File: src/rtl/pwm_duty_gen.sv
// pwm_duty_gen
//   Turns the free-running 6-bit count of an upstream counter into a PWM
//   output. The duty is double-buffered: a new value is accepted over a
//   valid/ready handshake into a pending slot and only becomes active at the
//   next period boundary (a backwards step of count). The block also pulses
//   on each period wrap, counts completed periods (saturating) and flags a
//   counter that has stopped moving.
//
// Ports
//   clock       in   system clock, rising edge
//   clr         in   synchronous active-high reset
//   count[5:0]  in   counter value from the upstream counter
//   duty_in     in   requested duty, output high for counts 0..duty_in-1
//   duty_valid  in   duty_in valid this cycle
//   duty_ready  out  a new duty can be accepted (no duty pending)
//   pwm_out     out  registered PWM output, 1 clock behind count
//   wrap        out  one-cycle pulse, period boundary seen
//   period_cnt  out  completed periods, saturating
//   stalled     out  count unchanged for STALL_LIMIT clocks
//
// Handshake: a duty transfer happens on a rising edge where
//   duty_valid & duty_ready. duty_valid while duty_ready is low is dropped,
//   not queued. duty_ready depends only on registered state.

module pwm_duty_gen #(
  parameter int PERIOD_W    = 16,
  parameter int STALL_LIMIT = 1024
) (
  input  logic                clock,
  input  logic                clr,
  input  logic [5:0]          count,
  input  logic [5:0]          duty_in,
  input  logic                duty_valid,
  output logic                duty_ready,
  output logic                pwm_out,
  output logic                wrap,
  output logic [PERIOD_W-1:0] period_cnt,
  output logic                stalled
);

  localparam logic [15:0]         STALL_MAX = 16'(STALL_LIMIT);
  localparam logic [PERIOD_W-1:0] PCNT_MAX  = '1;

  logic [5:0]  count_q;
  logic [5:0]  active_duty;
  logic [5:0]  pending_duty;
  logic        pending;
  logic [15:0] stall_cnt;

  logic        wrap_det;
  logic        xfer;
  logic [5:0]  duty_eff;
  logic [15:0] stall_next;

  assign duty_ready = ~pending;

  always_comb begin
    // Any backwards step counts as a period boundary, not only 63->0.
    wrap_det = (count < count_q);
    xfer     = duty_valid & ~pending;

    // Duty that applies from this edge on; it only moves on a wrap, so the
    // duty never changes in the middle of a period. A transfer landing on
    // the wrap cycle itself is used immediately.
    duty_eff = active_duty;
    if (wrap_det) begin
      if (pending) begin
        duty_eff = pending_duty;
      end else if (xfer) begin
        duty_eff = duty_in;
      end
    end

    if (count != count_q) begin
      stall_next = '0;
    end else if (stall_cnt == STALL_MAX) begin
      stall_next = stall_cnt;
    end else begin
      stall_next = stall_cnt + 16'd1;
    end
  end

  always_ff @(posedge clock) begin
    if (clr) begin
      count_q      <= '0;
      active_duty  <= '0;
      pending_duty <= '0;
      pending      <= 1'b0;
      stall_cnt    <= '0;
      pwm_out      <= 1'b0;
      wrap         <= 1'b0;
      period_cnt   <= '0;
      stalled      <= 1'b0;
    end else begin
      count_q     <= count;
      active_duty <= duty_eff;

      if (wrap_det) begin
        pending <= 1'b0;
      end else if (xfer) begin
        pending_duty <= duty_in;
        pending      <= 1'b1;
      end

      pwm_out <= (count < duty_eff);
      wrap    <= wrap_det;

      if (wrap_det && (period_cnt != PCNT_MAX)) begin
        period_cnt <= period_cnt + PERIOD_W'(1);
      end

      stall_cnt <= stall_next;
      stalled   <= (stall_next == STALL_MAX);
    end
  end

endmodule

File: config.mk
export PLATFORM = ihp-sg13g2
export DESIGN_NAME = pwm_duty_gen
export DESIGN_NICKNAME = d
export VERILOG_FILES = /design/src/rtl/pwm_duty_gen.sv
export SDC_FILE = /design/constraint.sdc
export NUM_CORES = 1
export LEC_CHECK = 0
export BUFFER_PORTS_ARGS = -buffer_cell sg13g2_buf_2
export CAP_MARGIN = 20
export CELL_PAD_IN_SITES_DETAIL_PLACEMENT = 1
export CELL_PAD_IN_SITES_GLOBAL_PLACEMENT = 2
export CORE_AREA = 25 25 148 151
export CTS_BUF_LIST = sg13g2_buf_8 sg13g2_buf_16
export DETAILED_ROUTE_END_ITERATION = 16
export DIE_AREA = 0 0 173 176
export GPL_ROUTABILITY_DRIVEN = 1
export PLACE_DENSITY_LB_ADDON = 0.1
export SYNTH_ARGS = -nofsm -noshare
export SYNTH_HDL_FRONTEND = slang
export SYNTH_SLANG_ARGS = --single-unit
File: constraint.sdc
create_clock -name clock -period 2 [get_ports clock]
set_clock_uncertainty 0.2 [all_clocks]
set_input_delay 0.4 -clock clock [delete_from_list [all_inputs] [get_ports clock]]
set_output_delay 0.4 -clock clock [all_outputs]
set_load 0.05 [all_outputs]
# Word level (Yosys, flattened, before mapping)
# Cells that the tools add are included.
# W data, S select, Z words.
# word_totals
wordCells,28
regBits,54
output_inout_bits,20
# classes
eq_ne,4
reduce_logical,3
n_lt_le_gt_ge,2
n_mux,5
bitwise,3
add_sub_neg,2
# ops
op,n
$add A16 B1 Y16 const B,2
$eq A16 B11 Y1 const B,2
$mux W16,2
$mux W6,3
$ne A16 B16 Y1 const B,1
$lt A6 B6 Y1,2
$ne A6 B6 Y1,1
$not A1 Y1,2
$reduce_and A2 Y1,1
$reduce_or A2 Y1,1
$and A1 B1 Y1,1
$logic_and A1 B1 Y1,1

# Longest topological paths before layout
# Gate-level depths: netlist of run 1.
# depth
depth_word,6
mapped_depth,11
ltp_nobuf,10

# Worst setup path before layout of run 1
# Ideal clock, no wire load.
# synth_path
kind,input to register
start,in count[5]
end,reg pwm_out
setup_ns,0.127
t_required_ns,1.673
arrival_ns,1.623
path_stages,11
path_buffers,1
setup_slack_ns,0.051
cell_sequence,xor2_1 > nor2_1 > a22oi_1 > buf_8 > a21oi_1 > nor4_2 > nor3_1 > o21ai_1 > o21ai_1 > nor3_1 > nor4_2
# synth_via
elab_chain_cells,3
# synth_lines
item,line,source
"start, declared",31,"input logic [5:0] count,"
$lt A6 B6 Y1,59,wrap_det = (count < count_q);
$mux W6,66,if (wrap_det) begin
$lt A6 B6 Y1 *,105,pwm_out <= (count < duty_eff);
"end signal, assigned",105,
"end, declared",35,"output logic pwm_out,"
# Every way passes the cells marked *; elsewhere a longest branch is shown, timed or not.
# A chain may end at the register's enable or synchronous reset.

# Worst setup path in the final report of run 1
# layout_path
start,in count[4]
end,reg pwm_out
# The elaborated chain is that of the path after synthesis.

==> results.md, run 1 <==
Pwr:
- In this run switching power makes up ~18% of total power.
- Power spread over the standard cell area amounts to 360 mW/mm2.
- The switching power total is 0.421 mW.
- The sequential share of power is 64.0%.
- Of the total power, the clock network draws 25.5%.
- The static leakage is 503 nW.
- The internal power of the cells totals slightly below 2 mW.
- Combinational cells account for 10.6% of the total power.
- The worst-case IR drop observed on VDD is 5.92 mV.

Setup path:
- The capturing point of the worst reg2reg path is pwm_out.
- The critical path data arrival time is approximately 1800 ps.
- The number of cell instances on the worst register-to-register path is 14.
- The data required time of the critical path is approximately 1900 ps.
- In this run the worst path has a maximum fanout of 8.
- The critical path is of the primary input to flop type.
- The worst register-to-register path begins at count_q[4].
- The worst setup path is launched from a primary input.
- STA classifies the critical path endpoint as a flop.
- The worst register-to-register path has a setup slack of 70 ps.
- The startpoint of the most critical setup path is count[4].
- The critical path ends at pwm_out.

Clock tree:
- Clock-pin slew was measured on the worst setup and hold paths at about 30 ps.
- TritonCTS built the clock tree.
- The count of hold-fix buffers inserted at cts is 0.
- The cell sitting at the root of the clock tree is a sg13g2_buf_8.
- The clock reaches the later pin of the worst-skew pair after around 180 ps.
- The tree built by TritonCTS fans out to 54 sinks.
- In this run the number of H-tree levels came out at 3.
- The clock passes through at most 2 buffers.
- Clock tree synthesis inserted a total of 9 buffers.

STA:
- The max-slew headroom at the worst pin is 88.9%.
- Setup violations remaining at the end of the flow were counted as 0.
- The maximum clock rate is about 500 MHz.
- The max-fanout violation count is 0.
- The hold violation count in the final report is 0.
- For the finished layout, the period the worst path requires is roughly 2000 ps.
- Setup repair after global routing could not meet its margin everywhere.
- The setup total negative slack is 0 ps.
- The final max-slew violation count is 0.
- After layout, the worst setup slack is 9.37 ps.
- The smallest hold slack is 111 ps.
- Of the available clock period, the critical path in the final layout requires about 100%.
- At the pin with the least slew margin, the transition time is 279 ps.

Drt:
- After detailed routing, the number of remaining DRC violations is 0.
- The sum of routed wire length over all layers is 10.1 mm.
- The routed layout has 2370 vias.
- The total iterations of the first detailed-routing run is 4.
- After detailed routing, the average wire length per cell comes to ~22 um.
- The average vias per placed instance is between 5 and 6.
- For this block, the initial DRC count from the detailed router was around 120.
- The number of nets still failing antenna checks after routing is 0.

Layout:
- The most common cell after layout, fill and taps aside is sg13g2_buf_1.
- In the layout the commonest cells are 57 x sg13g2_buf_1, 54 x sg13g2_dfrbpq_1, 54 x sg13g2_tiehi.
- The antenna cell count is 0.
- From synthesis to final layout, the design area changed by 26.7%.
- The post-route netlist has 14.5% of its cells at a drive strength greater than 1.
- The post-layout net count is approximately 480.

Worst hold path:
- The startpoint identified for the worst hold timing path is pending_duty[1].
- In this run the worst hold path is classified as flop to flop.

Yosys:
- The mapped cell area is a little over 0.005 mm2.
- The number of standard cells after synthesis is 310.
- Synthesis inferred 54 register bits.
- The mean cell area of the mapped netlist is approximately 17 um2.
- The sequential area share after synthesis is around half.
- For this run, the number of Yosys warnings is 1.
- The number of different library cells used by synthesis comes to 32.

Status:
- The run finished with clean final reports.

Global route:
- Entering global routing, the biggest net connects 9 pins.
- The total global routing overflow is 0.
- The initial antenna violation count is 0.
- The number of global-route vias before repair was between 2000 and 3000.
- The first global-routing pass estimated approximately 16 mm of wire.
- The global-route total usage across every layer is 4.58%.

Die:
- The flow inserted 0 tap cells.
- The die width is around 170 um.
- Once the floorplan was initialized, standard cells occupied 35.1% of the core.
- In this run the core area contains 32 standard-cell rows.
- The core region is around 0.015 mm2.
- The total I/O pin count is 35.
- The die height is 176 um.
- The die footprint is a little over 0.03 mm2.

Placed design:
- The pre-CTS setup slack is -258 ps.
- At the end of routability-driven placement, the weighted congestion stood at 0.464.
- During placement, the flow inserted port buffers numbering 34.
- The HPWL after detailed placement is approximately 7.9 mm.

Run:
- Max-cap violations in this run came to 0.
[cell families (layout without fill, tap and decap cells)]
family	count (synthesis)	count (layout)	share of synthesized area (%)
AOI/OAI and AO/OA	30	30	5.97
xor gates and xnor gates	33	33	9.22
buffers and inverters	27	125	4.30
DFF	54	54	50.9
other	1	54	0.140
and+or+nand+nor	165	165	29.4
[how the worst min path moves through the flow]
stage                      end  slack [ps]  cells after the start
5_1_grt        pending_duty[4]         120                      2
4_1_cts        pending_duty[4]         110                      2
6_report       pending_duty[1]         110                      2
2_1_floorplan  pending_duty[0]          80                      2
3_5_place_dp   pending_duty[4]         100                      2
3_3_place_gp   pending_duty[5]         100                      2
[sequential cells by signal, summed over array words and instances (netlist names)]
| signal | flops |
|---|---|
| stalled | 1 |
| period_cnt | 16 |
| pending_duty | 6 |
| active_duty | 6 |
| pwm_out | 1 |
| pending | 1 |
| stall_cnt | 16 |
| count_q | 6 |
| wrap | 1 |
[timing repair]
item                       in CTS  in global routing
setup buffers                   4                  6
setup endpoints to repair       1                  7
gates resized for setup         0                  8
pin swaps                       6                 11
[power groups by stage]
| stage | Clock [mW] | Combinational, mW | Sequential, mW |
|---|---|---|---|
| floorplan | 0 | 0.130 | 1.54 |
| global placement | 0 | 0.226 | 1.53 |
| detailed placement | 0 | 0.228 | 1.53 |
| CTS | 0.628 | 0.234 | 1.52 |
| global route | 0.670 | 0.280 | 1.52 |
| finish | 0.603 | 0.250 | 1.52 |
[cells in the mapped netlist]
| library cell | instances | area share, % |
|---|---|---|
| sg13g2_dfrbpq_1 | 54 | 51 |
| sg13g2_nor2_1 | 50 | 7.0 |
| sg13g2_nand2_1 | 28 | 3.9 |
| sg13g2_xor2_1 | 18 | 5.0 |
| sg13g2_xnor2_1 | 15 | 4.2 |
| sg13g2_inv_1 | 13 | 1.4 |
| sg13g2_a21oi_1 | 12 | 2.1 |
| sg13g2_and4_1 | 12 | 3.4 |
| sg13g2_and2_1 | 11 | 1.9 |
| sg13g2_nor2b_1 | 10 | 1.7 |
| sg13g2_nor3_1 | 10 | 1.7 |
| sg13g2_nand2b_1 | 9 | 1.6 |
| sg13g2_nand3_1 | 9 | 1.6 |
| sg13g2_o21ai_1 | 9 | 1.6 |
| sg13g2_buf_1 | 8 | 1.1 |
| sg13g2_nand4_1 | 7 | 1.5 |
| sg13g2_a221oi_1 | 5 | 1.4 |
| sg13g2_nor4_2 | 4 | 1.7 |
| sg13g2_and3_1 | 3 | 0.73 |
| sg13g2_buf_8 | 3 | 1.4 |
| sg13g2_nor4_1 | 3 | 0.63 |
| sg13g2_or2_1 | 3 | 0.52 |
| sg13g2_a21o_1 | 2 | 0.49 |
| sg13g2_a22oi_1 | 2 | 0.42 |
| sg13g2_and3_2 | 2 | 0.49 |
| sg13g2_inv_2 | 2 | 0.28 |
| sg13g2_and2_2 | 1 | 0.21 |
| sg13g2_and4_2 | 1 | 0.31 |
| sg13g2_buf_2 | 1 | 0.17 |
| sg13g2_nor2b_2 | 1 | 0.24 |
| sg13g2_nor3_2 | 1 | 0.31 |
| sg13g2_tiehi | 1 | 0.14 |
[worst max-delay path, stage by stage]
cell and delay (ps):
sg13g2_buf_16 50, sg13g2_xor2_1 110, sg13g2_buf_1 100, sg13g2_a21oi_2 30
sg13g2_a22oi_1 140, sg13g2_buf_8 130, sg13g2_buf_16 70, sg13g2_a21o_1 100
sg13g2_and4_2 220, sg13g2_buf_1 110, sg13g2_a21oi_1 70, sg13g2_nand2_1 50
sg13g2_o21ai_1 90, sg13g2_nor3_2 120, sg13g2_nor4_2 60
[layer usage]
metal	share of wire (%)	up-vias	global-route usage, %	wire (um)
Metal1	-	1338	-	-
Metal2	60	1014	12.6	6090
Metal3	39	18	6.43	3930
Metal4	0.55	0	0	55
Metal5	0	-	0	0
[through the flow]
step | util [%] | instance area, um2 | total power, mW | std cells
finish | 44.4 | 6580 | 2.37 | 461
detailed placement | 41.9 | 6200 | 1.76 | 440
global placement | 41.9 | 6200 | 1.76 | 440
CTS | 43.6 | 6460 | 2.38 | 455
global route | 44.4 | 6580 | 2.47 | 461
floorplan | - | 5580 | 1.67 | 363
[cell type report]
type	count	area (um2)
multi-input combinational	228	2340
sequential	54	2650
timing repair buffer	99	896
clock buffer	9	212
inverter	15	87.1
clock inverter	2	10.9
tie	54	392
fill	1049	8220
No activity file was read; power rests on OpenSTA's default activity.
==> run 2: changes to the inputs <==
--- a/config.mk
+++ b/config.mk
@@ -6,13 +6,12 @@
 export NUM_CORES = 1
 export LEC_CHECK = 0
 export BUFFER_PORTS_ARGS = -buffer_cell sg13g2_buf_2
-export CAP_MARGIN = 20
 export CELL_PAD_IN_SITES_DETAIL_PLACEMENT = 1
 export CELL_PAD_IN_SITES_GLOBAL_PLACEMENT = 2
-export CORE_AREA = 25 25 148 151
+export CORE_AREA = 25 25 138 141
 export CTS_BUF_LIST = sg13g2_buf_8 sg13g2_buf_16
 export DETAILED_ROUTE_END_ITERATION = 16
-export DIE_AREA = 0 0 173 176
+export DIE_AREA = 0 0 163 166
 export GPL_ROUTABILITY_DRIVEN = 1
 export PLACE_DENSITY_LB_ADDON = 0.1
 export SYNTH_ARGS = -nofsm -noshare
==> constraint.sdc (replaced) <==
create_clock -name clock -period 2.4 [get_ports clock]
set_clock_uncertainty 0.2 [all_clocks]
set_input_delay 0.48 -clock clock [delete_from_list [all_inputs] [get_ports clock]]
set_output_delay 0.48 -clock clock [all_outputs]
set_load 0.05 [all_outputs]
==> run 2 against run 1 <==
Effect of this change: count of clock-buffer cells in the layout unchanged; critical path type unchanged; sequential power decreased by 16%; core utilization increased by 3.4 points; non-clock buffer count decreased by 48; sequential share of layout area increased by 3.2 points.
==> results.md, run 2 (synthesis results as in run 1) <==
Run:
- The total of max-cap violations was 0 (unchanged).

Drt:
- The Metal3 wire length is 3.36 mm (-15%).
- The total vias in the final route is 2241 (-5.4%).
- The Metal4 wire length was 131 um (+140%).
- The sum of routed wire length over all layers is 9.00 mm (-11%).
- The number of nets still failing antenna checks after routing was 0 (unchanged).
- Routed signal wires occupy layers up through Metal4.
- The detailed router's first-iteration violation count came to 94 (-23%).
- The per-cell routed wire length is 21.8 um (-0.26%).
- The average vias per placed instance came to 5.43 (+5.5%).
- The number of DRC violations after detailed routing is 0 (unchanged).
- The total iterations of the first detailed-routing run is 4 (unchanged).
- The Metal2 routed wirelength after detailed routing is 5.51 mm (-9.5%).

Clock tree:
- TritonCTS built the clock tree.
- The count of hold-fix buffers inserted at cts is 0 (unchanged).
- The maximum buffer depth of the clock tree came to 2 (unchanged).
- The number of gates resized after cts is 0 (unchanged).
- The post-CTS setup repair buffer count came to 0 (-4).
- The clock-pin slew of the registers on the worst-case setup and hold paths is 30 ps (about the same).
- The number of clock sinks is 54 (unchanged).
- The number of levels in the clock H-tree is 3 (unchanged).
- The later-pin clock latency in the skew report was 170 ps (about the same).
- The library cell used as clock root buffer is sg13g2_buf_8.
- The number of clock buffers inserted by TritonCTS is 9 (unchanged).

Die:
- The core area came to 0.0127 mm2 (-14%).
- The starting density of the core is 40.8% (+5.7 points).
- The floorplan row count was 30 (-6.3%).
- The number of well taps came to 0 (unchanged).
- The total I/O pin count was 35 (unchanged).
- The die width was 163 um (-5.8%).
- The die height is 166 um (-5.7%).
- The die footprint was 0.0271 mm2 (-11%).

STA:
- The number of setup violations in the final report is 0 (unchanged).
- The final period demand of the worst path is ~2100 ps.
- Static timing analysis puts the maximum clock frequency at about 470 MHz.
- The max-fanout violation count came to 0 (unchanged).
- The setup total negative slack is 0 ps (unchanged).
- The max-slew headroom at the worst pin came to 87.6% (-1.3 points).
- The final max-slew violation count is 0 (unchanged).
- The smallest hold slack is 111 ps (+0.471 ps).
- Setup repair after global routing left no endpoint under its margin.
- The hold violation count in the final report was 0 (unchanged).
- In the finished design, the share of the clock period the worst path needs comes to slightly below 90%.
- The transition time at the pin with the least slew margin is 310 ps (+31.6 ps).

Global route:
- The global-route total usage across every layer is 4.76% (+0.19 points).
- The initial antenna violation count came to 0 (unchanged).
- The wire length of the first global-routing pass is 14.8 mm (-9.5%).
- The number of global-route vias before repair is 2446 (-6.6%).
- The largest net degree at the start of global routing is 9 (unchanged).
- The total global routing overflow is 0 (unchanged).

Layout:
- The post-layout net count came to 428 (-10%).
- The antenna cell count is 0 (unchanged).
- The share of layout cells above drive strength 1 is 13.6% (-0.97 points).
- In the layout the commonest cells are 54 x sg13g2_dfrbpq_1, 54 x sg13g2_tiehi, 50 x sg13g2_nor2_1.
- The non-filler instance count after layout is 413 (-10%).
- The share of the core filled with cells is 47.9% (+3.4 points).
- Compared with the post-synthesis result, the final layout area differs by 17.4%.
- In the final layout, the registers with the most flip-flops are period_cnt (16), stall_cnt (16).

Pwr:
- The part of the total power dissipated in combinational logic is 8.1% (-2.5 points).
- The switching power total was 0.327 mW (-22%).
- The static leakage is 401 nW (-20%).
- The power per unit of standard cell area is 314 mW/mm2 (-13%).
- The clock group share of total power came to 25.8% (+0.3 points).
- The switching portion of total power is 17.1% (-0.72 points).
- The sequential share of power is 66.1% (+2.1 points).
- The total power is 1.92 mW (-19%).
- The internal power summed over all cells is 1.59 mW (-18%).
- The maximum resistive drop on vdd is 8.71 mV (+47%).

Setup path:
- The critical path data arrival time was 2000 ps (+160 ps).
- The setup path with the least slack is of type primary input to flop.
- The delay contributed by the slowest stage of the critical path is 220 ps (about the same).
- The worst setup path is launched from a primary input.
- The sum of buffers and inverters on the critical path came to 2 (-3).
- For this design, the slowest cell found on the critical path is sg13g2_nor4_2.
- The maximum net fanout on the critical path was 8 (unchanged).
- The critical path goes through buf_2 -> xor2_1 -> a21oi_1 -> a22oi_1 -> buf_1 -> a21oi_1 -> nor4_2 -> nor3_1 -> o21ai_1 -> o21ai_1 -> nor3_1 -> nor4_2.
- The data required time of the critical path is 2250 ps (+400 ps).
- The family with the most delay on the worst path is compound AO/OA/AOI/OAI gates.
- The critical path endpoint category is a flop.

Placed design:
- The final estimated routing congestion in global placement came to 0.476 (+2.5%).
- The total placed cells including tap cells is 402 (-8.6%).
- The HPWL after detailed placement is 7.13 mm (-9.3%).
- The count of buffers inserted at the top-level ports was 34 (unchanged).

Worst hold path:
- The path class of the tightest hold or removal check is flop to flop.

Status:
- The flow ran to the end, and the final reports show no timing, DRC or antenna violations.
==> run 2: changes by cell type in the layout (fill, tap and decap cells not counted) <==
cell,change
sg13g2_buf_1,-41
sg13g2_buf_2,-3
sg13g2_buf_16,-2
sg13g2_buf_8,-2
sg13g2_nor3_1,+2
sg13g2_nor3_2,-2
sg13g2_a21oi_1,+1
sg13g2_a21oi_2,-1
sg13g2_inv_1,+1
sg13g2_inv_2,-1
==> run 2: stage by stage <==
step	instance area, um2	worst slack, ps
after floorplan	5580	371
after global placement	5870	138
after detailed placement	5870	63.4
after CTS	6100	261
after global routing	6100	64.0
final	6100	257
==> run 2: layout make-up <==
cell class,count,area (um2)
clock buffers,9,212
clock inverters,2,10.9
fillers,890,6640
inverters,15,85.3
multi-input cells,228,2320
flip-flops and latches,54,2650
tie cells,54,392
repair buffers,51,434
==> run 2: power by group through the flow <==
stage / Combinational (mW) / Clock, mW / Sequential [mW]
2_1_floorplan: 0.109 / 0 / 1.28
3_3_place_gp: 0.152 / 0 / 1.28
3_5_place_dp: 0.155 / 0 / 1.28
4_1_cts: 0.156 / 0.521 / 1.27
5_1_grt: 0.176 / 0.557 / 1.27
6_report: 0.155 / 0.495 / 1.27
==> run 2: worst min-delay path: cells and delay by family (launching register included) <==
family             cells  cell delay [ps]
AOI/OAI and AO/OA      1               50
DFF                    1              180
and+or+nand+nor        1               40
==> run 2: final timing paths <==
kind / from / to / slack (ps) / cells past startpoint
worst max-delay path: count[4] / pwm_out / 260 / 12
worst min-delay path: pending_duty[5] / pending_duty[5] / 110 / 2
worst max register to register: stall_cnt[0] / stalled / 360 / 10
worst min register to register: pending_duty[5] / pending_duty[5] / 110 / 2
==> run 2: metal layers <==
metal,vias to the layer above,global-route usage [%]
Metal1,1243,-
Metal2,983,13.3
Metal3,15,6.50
Metal4,0,0
Metal5,-,0
